`src/rtl/piso_serializer.sv`:
```
// piso_serializer
// Parallel-in serial-out serializer feeding a downstream SIPO shift register.
// A WIDTH-bit word is accepted over a valid/ready handshake and emitted on
// sout, one bit per clk cycle. Back-to-back words stream with no idle gap.
//
// Parameters:
//   WIDTH      word width in bits (>= 2)
//   MSB_FIRST  1: bit WIDTH-1 leaves first; 0: bit 0 leaves first
//
// Ports:
//   clk         rising-edge clock
//   rst         synchronous, active-high reset
//   load_valid  upstream has a word on load_data
//   load_data   parallel word, sampled only on an accept edge
//   load_ready  serializer can accept a word this cycle
//   sout        serial data bit (registered)
//   sout_valid  sout carries a valid data bit this cycle
//   frame_last  high while the last bit of a word is on sout
//   busy        high while a word is being shifted out (same as sout_valid)
module piso_serializer #(
    parameter int WIDTH     = 4,
    parameter bit MSB_FIRST = 1'b1
) (
    input  logic             clk,
    input  logic             rst,
    input  logic             load_valid,
    input  logic [WIDTH-1:0] load_data,
    output logic             load_ready,
    output logic             sout,
    output logic             sout_valid,
    output logic             frame_last,
    output logic             busy
);

    localparam int                CNT_W    = $clog2(WIDTH);
    localparam logic [CNT_W-1:0] LAST_CNT = CNT_W'(WIDTH - 1);
    localparam logic [CNT_W-1:0] CNT_ONE  = CNT_W'(1);

    typedef enum logic {
        IDLE  = 1'b0,
        SHIFT = 1'b1
    } state_t;

    state_t             state_q, state_d;
    logic [CNT_W-1:0]   cnt_q, cnt_d;
    logic [WIDTH-1:0]   shreg_q, shreg_d;
    logic               sout_q, sout_d;
    logic               last_q, last_d;
    logic               at_last;
    logic               accept;

    // Bit that leaves first from a word, per the configured bit order.
    function automatic logic head_bit(input logic [WIDTH-1:0] w);
        return MSB_FIRST ? w[WIDTH-1] : w[0];
    endfunction

    // Word with its leading bit removed; a 0 fills the vacated end.
    function automatic logic [WIDTH-1:0] drop_head(input logic [WIDTH-1:0] w);
        return MSB_FIRST ? (w << 1) : (w >> 1);
    endfunction

    assign at_last    = (state_q == SHIFT) && (cnt_q == LAST_CNT);
    // Ready depends only on registered state, never on load_valid.
    assign load_ready = (state_q == IDLE) || at_last;
    assign accept     = load_valid && load_ready;

    // sout holds the bit currently on the line; shreg holds the bits still
    // to come, so the first bit is visible the cycle right after the accept.
    always_comb begin
        state_d = state_q;
        cnt_d   = cnt_q;
        shreg_d = shreg_q;
        sout_d  = sout_q;
        last_d  = last_q;
        if (accept) begin
            // Also covers the accept on the last bit: zero-bubble reload.
            state_d = SHIFT;
            cnt_d   = '0;
            shreg_d = drop_head(load_data);
            sout_d  = head_bit(load_data);
            last_d  = 1'b0;
        end else if (state_q == SHIFT) begin
            if (at_last) begin
                state_d = IDLE;
                cnt_d   = '0;
                shreg_d = '0;
                sout_d  = 1'b0;
                last_d  = 1'b0;
            end else begin
                cnt_d   = cnt_q + CNT_ONE;
                shreg_d = drop_head(shreg_q);
                sout_d  = head_bit(shreg_q);
                last_d  = ((cnt_q + CNT_ONE) == LAST_CNT);
            end
        end
    end

    always_ff @(posedge clk) begin
        if (rst) begin
            state_q <= IDLE;
            cnt_q   <= '0;
            shreg_q <= '0;
            sout_q  <= 1'b0;
            last_q  <= 1'b0;
        end else begin
            state_q <= state_d;
            cnt_q   <= cnt_d;
            shreg_q <= shreg_d;
            sout_q  <= sout_d;
            last_q  <= last_d;
        end
    end

    assign sout       = sout_q;
    assign sout_valid = (state_q == SHIFT);
    assign busy       = (state_q == SHIFT);
    assign frame_last = last_q;

endmodule

```
`config.mk`:
```
export PLATFORM = ihp-sg13g2
export DESIGN_NAME = piso_serializer
export DESIGN_NICKNAME = d
export VERILOG_FILES = /design/src/rtl/piso_serializer.sv
export SDC_FILE = /design/constraint.sdc
export NUM_CORES = 1
export LEC_CHECK = 0
export BUFFER_PORTS_ARGS = -buffer_cell sg13g2_buf_2
export CORE_AREA = 24 24 87 90
export CTS_CLUSTER_SIZE = 8
export DETAILED_ROUTE_END_ITERATION = 8
export DIE_AREA = 0 0 111 114
export HOLD_SLACK_MARGIN = 0.12
export PLACE_DENSITY = 0.4
export SLEW_MARGIN = 25
export SYNTH_ARGS = -nofsm -noshare
export SYNTH_HDL_FRONTEND = slang
export SYNTH_SLANG_ARGS = --single-unit
export TNS_END_PERCENT = 10
```
`constraint.sdc`:
```
create_clock -name clk -period 0.8 [get_ports clk]
set_input_delay 0.04 -clock clk [delete_from_list [all_inputs] [get_ports clk]]
set_output_delay 0.04 -clock clk [all_outputs]
set_load 0.005 [all_outputs]
```
==> qor.txt, run 1 <==
# diodes -> 0
Tcrit/Tclk final -> 0.908
Crit path DAT -> 0.75 ns
Initial Util -> 0.227
Slew @ Worst Pin -> 0.141 ns
Net Sw Power -> 0.146 mW
Critical Path End Type -> flip-flop
# rows -> 16
HP Class -> in2reg
Dpl hpwl -> 1380 um
Post-Synthesis Cell Area -> 862 um2
Area grow syn2layout -> 18.7%
Top-count cell post-synth -> dfrbpq_1
Worst-Skew Late Latency -> 0.15 ns
Clock slew at reported path FFs -> 0.05 ns
Pins over their fanout limit -> 0
H-tree depth -> 1
Final Max Slew Viols -> 0
N_taps -> 0
CTS tree -> built
#FFs+latches synth -> 8
Hold Vio Cnt, Final -> 0
Crit Path Class -> reg2reg
Internal -> 0.689 mW
Wire per inst -> 23.8 um
Die ar. -> 0.0127 mm2
Final nets -> 82
DIE HEIGHT -> 114 um
Crit Path Max Fanout -> 6
Peak supply drop -> 2.29 mV
CTS sink cnt -> 8
Headroom to the max-slew limit -> 0.944
Share of cells above drive strength 1 -> 0.329
Ys flop type -> dfrbpq_1
Global-route wire length before repair -> 2580 um
Synth unique cells -> 23
Outcome -> finished, final reports clean
Most frequent cells after synthesis -> dfrbpq_1 (8), nor3_1 (6), a21oi_1 (5)
Setup TNS -> 0 ns
Pwr/cell area -> 816 mW/mm2
LEAKAGE -> 175 nW
Ys Warns -> 1
Max Root-Sink Buffers -> 2
Sw Ratio -> 0.174
Via/cell ratio -> 5.22
Gr ovfl total -> 0
Root Buffer -> buf_2
Power share of the clock group -> 0.190
Power share of the combinational group -> 0.116
Post-synthesis sequential area ratio -> 0.455
Cell taking the most area after synthesis -> dfrbpq_1
Vias post-DR -> 381
Detailed Route Iter0 Violations -> 21
GPL Wtd Cong -> 0.489
Critical Path RT -> 0.83 ns
DRT Pass-1 Iters -> 4
CP Launch Type -> flip-flop
Fill count -> 272
IO buf count -> 11
Placed cell count -> 69
Initial antenna violation count -> 0
# setup viols final -> 0
Mapped Cells -> 50
Tmin final -> 0.726 ns
GRT Resource Usage Total -> 0.0201
Die Wd -> 111 um
TritonCTS Buffers -> 3
Max Cap Viol -> 0
Post-route ant nets -> 0
RSZ-0062 raised after global routing -> no
Layout Skew -> 0.00509 ns
Post-CTS Setup Bufs -> 0
Detailed-route wire length -> 1740 um
DRC violations left -> 0
Non-Filler Instances -> 73
Largest cells by area after synthesis -> dfrbpq_1 (45%), nor3_1 (6.3%), a21oi_1 (5.3%)
Vias in the first global route -> 412
Top cell type's share of synthesized area -> 0.455
Avg Inst Size Synth -> 17.2 um2
Boundary pin count -> 12
Fmax achieved -> 1380 MHz
Core area -> 0.00380 mm2
Largest net degree at the start of global routing -> 9
Part of the power in registers -> 0.694
## sequential cells by signal (all words and copies together) (netlist names)
| signal | count |
|---|---|
| shreg_q | 3 |
| sout | 1 |
| cnt_q | 2 |
| frame_last | 1 |
| busy | 1 |
## placed cells by master, fill, tap and decap left out
master,count
a21oi_1,5
a221oi_1,2
a22oi_1,1
and2_1,4
and4_1,2
buf_1,1
buf_2,16
buf_4,1
dfrbpq_1,6
dfrbpq_2,2
dlygate4sd3_1,1
inv_1,1
inv_2,1
nand2_1,1
nand2_2,1
nand2b_1,4
nand3_1,2
nand3b_1,2
nor2_1,1
nor2_2,1
nor2b_2,1
nor3_1,6
nor4_2,1
o21ai_1,2
tiehi,8
## stage by stage
step           hold slack (ns)  setup slack, ns  area, um2  utilization  power (mW)
6_report                 0.153           0.0740       1020        0.269       0.835
5_1_grt                  0.163          0.00775       1020        0.269       0.875
4_1_cts                  0.149           0.0114       1020        0.268       0.843
3_5_place_dp             0.247           0.0462        974        0.256       0.680
3_3_place_gp             0.248           0.0626        974        0.256       0.679
2_1_floorplan           0.0927           0.0997        913            -       0.652
## critical path: stages, from the launching register on
cell	delay [ns]
dfrbpq_2	0.22
buf_2	0.11
and2_1	0.09
a221oi_1	0.07
nor3_1	0.10
## final cells by class
class                      count  area [um2]  share of cell area
clock buffer                   3        27.2              0.0266
timing repair buffer          16         156               0.152
inverter                       2        12.7              0.0124
sequential                     8         396               0.387
tie                            8        58.1              0.0567
multi-input combinational     36         374               0.365
## layer usage
metal | vias to the layer above | routed length, um | GRT usage
Metal1 | 224 | - | -
Metal2 | 157 | 972 | 0.0478
Metal3 | 0 | 763 | 0.0344
Metal4 | 0 | 0 | 0
Metal5 | - | 0 | 0
## what timing repair did
item	CTS	global route
setup endpoints to repair	0	2
hold buffers	1	0
hold endpoints to repair	8	0
gates resized for setup	0	3
## path summary, 6_finish.rpt
check          startpoint         end  slack [ns]  cells after the start
min reg2reg    frame_last  frame_last        0.32                      2
max reg2reg          busy        sout        0.07                      4
max                  busy        sout        0.07                      4
min          load_data[0]  shreg_q[1]        0.15                      4
## kinds of logic after synthesis
kind of cell / Yosys count / synth area share
other: 1 / 0.00842
buffers and inverters: 5 / 0.103
AND/OR/NAND/NOR: 26 / 0.314
flip-flops: 8 / 0.455
AO/OA/AOI/OAI: 10 / 0.120
## power by group through the flow
stage          combinational, mW  clock, mW  sequential (mW)
2_1_floorplan             0.0685          0            0.584
6_report                  0.0968      0.159            0.580
5_1_grt                    0.110      0.185            0.580
4_1_cts                   0.0971      0.168            0.578
3_3_place_gp              0.0938          0            0.585
3_5_place_dp              0.0939          0            0.586
(Power assumes the default switching activity.)
==> run 2: changes to the inputs <==
- CTS_BUF_LIST: unset -> sg13g2_buf_8
==> run 2 against run 1 <==
Effect of this change:
- first-iteration DRC count decreased by 9.5%
- final cell count did not move
- flip-flop and latch count did not move
- combinational power fell by 2%
- highest routed layer unchanged
- worst hold slack improved by 0.032 ns
==> qor.txt, run 2 (synthesis results as in run 1) <==
Outcome -> finished, final reports clean
Share of cells above drive strength 1 -> 0.288 (-0.0411)
Die Wd -> 111 um (unchanged)
Vias post-DR -> 382 (+0.26%)
Largest net degree at the start of global routing -> 9 (unchanged)
Worst slack, placed -> 0.0462 ns (unchanged)
Die ar. -> 0.0127 mm2 (unchanged)
# setup viols final -> 0 (unchanged)
CP Depth -> 4 (unchanged)
Hold EP -> shreg_q[1]
Vias in the first global route -> 416 (+0.97%)
CP bufs+invs -> 1 (unchanged)
Crit path DAT -> 0.74 ns (about the same)
H-tree depth -> 1 (unchanged)
Core Util, Final -> 0.279 (+0.0100)
Crit-path max cell delay -> 0.22 ns (about the same)
Critical Path Slowest Stage Cell -> dfrbpq_1
Headroom to the max-slew limit -> 0.938 (-0.00565)
Hold Slack -> 0.184 ns (+0.0317 ns)
Pwr/cell area -> 994 mW/mm2 (+22%)
Core area -> 0.00380 mm2 (unchanged)
Crit Path Max Fanout -> 6 (unchanged)
Commonest cells after routing, fill and taps aside -> buf_2 (12), dfrbpq_1 (8), tiehi (8), nor3_1 (6), a21oi_1 (5)
Gr ovfl total -> 0 (unchanged)
N_taps -> 0 (unchanged)
Flop-to-flop setup slack -> 0.05 ns (-0.02 ns)
DRC violations left -> 0 (unchanged)
Tmin final -> 0.751 ns (+0.0249 ns)
Wl on Metal2 -> 961 um (-1.1%)
Post-route cell area -> 0.00106 mm2 (+3.7%)
Max Cap Viol -> 0 (unchanged)
Worst-Skew Late Latency -> 0.12 ns (-0.03 ns)
Final total power -> 1.05 mW (+26%)
Placed cell count -> 69 (unchanged)
# diodes -> 0 (unchanged)
Max Root-Sink Buffers -> 2 (unchanged)
Most flops, register -> shreg_q
Wire per inst -> 23.6 um (-0.69%)
Commonest non-fill, non-tap cell in the layout -> buf_2
# rows -> 16 (unchanged)
Pins over their fanout limit -> 0 (unchanged)
Largest register FFs -> 3 (unchanged)
Post-route ant nets -> 0 (unchanged)
HP Class -> in2reg
Critical Path RT -> 0.79 ns (-0.04 ns)
GRT Resource Usage Total -> 0.0205 (+0.000411)
Metal3 WL -> 763 um (unchanged)
Dpl hpwl -> 1380 um (unchanged)
Crit Path Class -> reg2reg
GPL Wtd Cong -> 0.489 (unchanged)
CP Cell Sequence -> buf_2 > and2_1 > a221oi_1 > nor3_1
Boundary pin count -> 12 (unchanged)
Detailed Route Iter0 Violations -> 19 (-9.5%)
Setup TNS -> 0 ns (unchanged)
Via/cell ratio -> 5.23 (+0.26%)
Detailed-route wire length -> 1720 um (-0.69%)
DIE HEIGHT -> 114 um (unchanged)
Initial antenna violation count -> 0 (unchanged)
Cell family with most CP delay -> flip-flops
TritonCTS Buffers -> 3 (unchanged)
Setup WS post-layout -> 0.0491 ns (-0.0249 ns)
Non-Filler Instances -> 73 (unchanged)
R2R depth -> 4 (unchanged)
Critical Path End Type -> flip-flop
Largest registers -> shreg_q (3), cnt_q (2)
Placed instance area -> 974 um2 (unchanged)
Final Max Slew Viols -> 0 (unchanged)
HP Start -> load_data[0]
Peak supply drop -> 5.30 mV (+130%)
Root Buffer -> buf_8
Area grow syn2layout -> 23.2%
LEAKAGE -> 174 nW (-0.83%)
Slew @ Worst Pin -> 0.155 ns (+0.0142 ns)
DRT Pass-1 Iters -> 4 (unchanged)
Layout Skew -> 0.000720 ns (-0.00437 ns)
Hold Path Depth -> 4 (unchanged)
Hold Vio Cnt, Final -> 0 (unchanged)
IO buf count -> 11 (unchanged)
Tcrit/Tclk final -> 0.939 (+0.0311)
Global-route wire length before repair -> 2610 um (+1.1%)
R2r startpoint -> busy
Final nets -> 82 (unchanged)
Routed length on Metal4 -> 0 um (unchanged)
Initial Util -> 0.227 (unchanged)
CP Launch Type -> flip-flop
CTS sink cnt -> 8 (unchanged)
Clock slew at reported path FFs -> 0.02 ns (-0.03 ns)
RSZ-0062 raised after global routing -> yes
CTS tree -> built
Critical register-to-register path endpoint -> sout
Fmax achieved -> 1330 MHz (-3.3%)
## run 2: changes by cell type in the layout (fill, tap and decap cells not counted)
cell	change
buf_1	+1
buf_2	-4
buf_8	+3
dfrbpq_1	+2
dfrbpq_2	-2
## run 2: worst max path at each step
stage / startpoint / to / slack [ns]
final: busy / sout / 0.05
after global routing: busy / sout / -0.006
after CTS: busy / sout / 0.04
after detailed placement: busy / sout / 0.05
after global placement: cnt_q[1] / shreg_q[2] / 0.06
after floorplan: busy / cnt_q[1] / 0.1
## run 2: area by class of cell
| cell class | count | area, um2 |
|---|---|---|
| multi-input combinational | 36 | 374 |
| tie | 8 | 58.1 |
| timing repair buffer | 16 | 154 |
| inverter | 2 | 12.7 |
| clock buffer | 3 | 70.8 |
| fill | 270 | 2740 |
| sequential | 8 | 392 |
## run 2: repair_timing
| action | CTS | global route |
|---|---|---|
| resized for setup | 0 | 0 |
| setup buffers | 0 | 0 |
| hold buffers | 1 | 0 |
| hold endpoints to repair | 2 | 0 |
| endpoints found under the setup margin | 0 | 1 |
## run 2: report_power, final
| group | internal (mW) | switching [mW] |
|---|---|---|
| Sequential | 0.569 | 0.0126 |
| Combinational | 0.0474 | 0.0479 |
| Clock | 0.275 | 0.103 |
## run 2: routing by layer
layer	up-vias	track usage	share of wire
Metal1	227	-	-
Metal2	155	0.0486	0.56
Metal3	0	0.0352	0.44
Metal4	0	0	0
Metal5	-	0	0
## run 2: tightest hold or removal path: stages
cell and delay, ns:
buf_2 0.06, and2_1 0.07, o21ai_1 0.04, a21oi_1 0.06
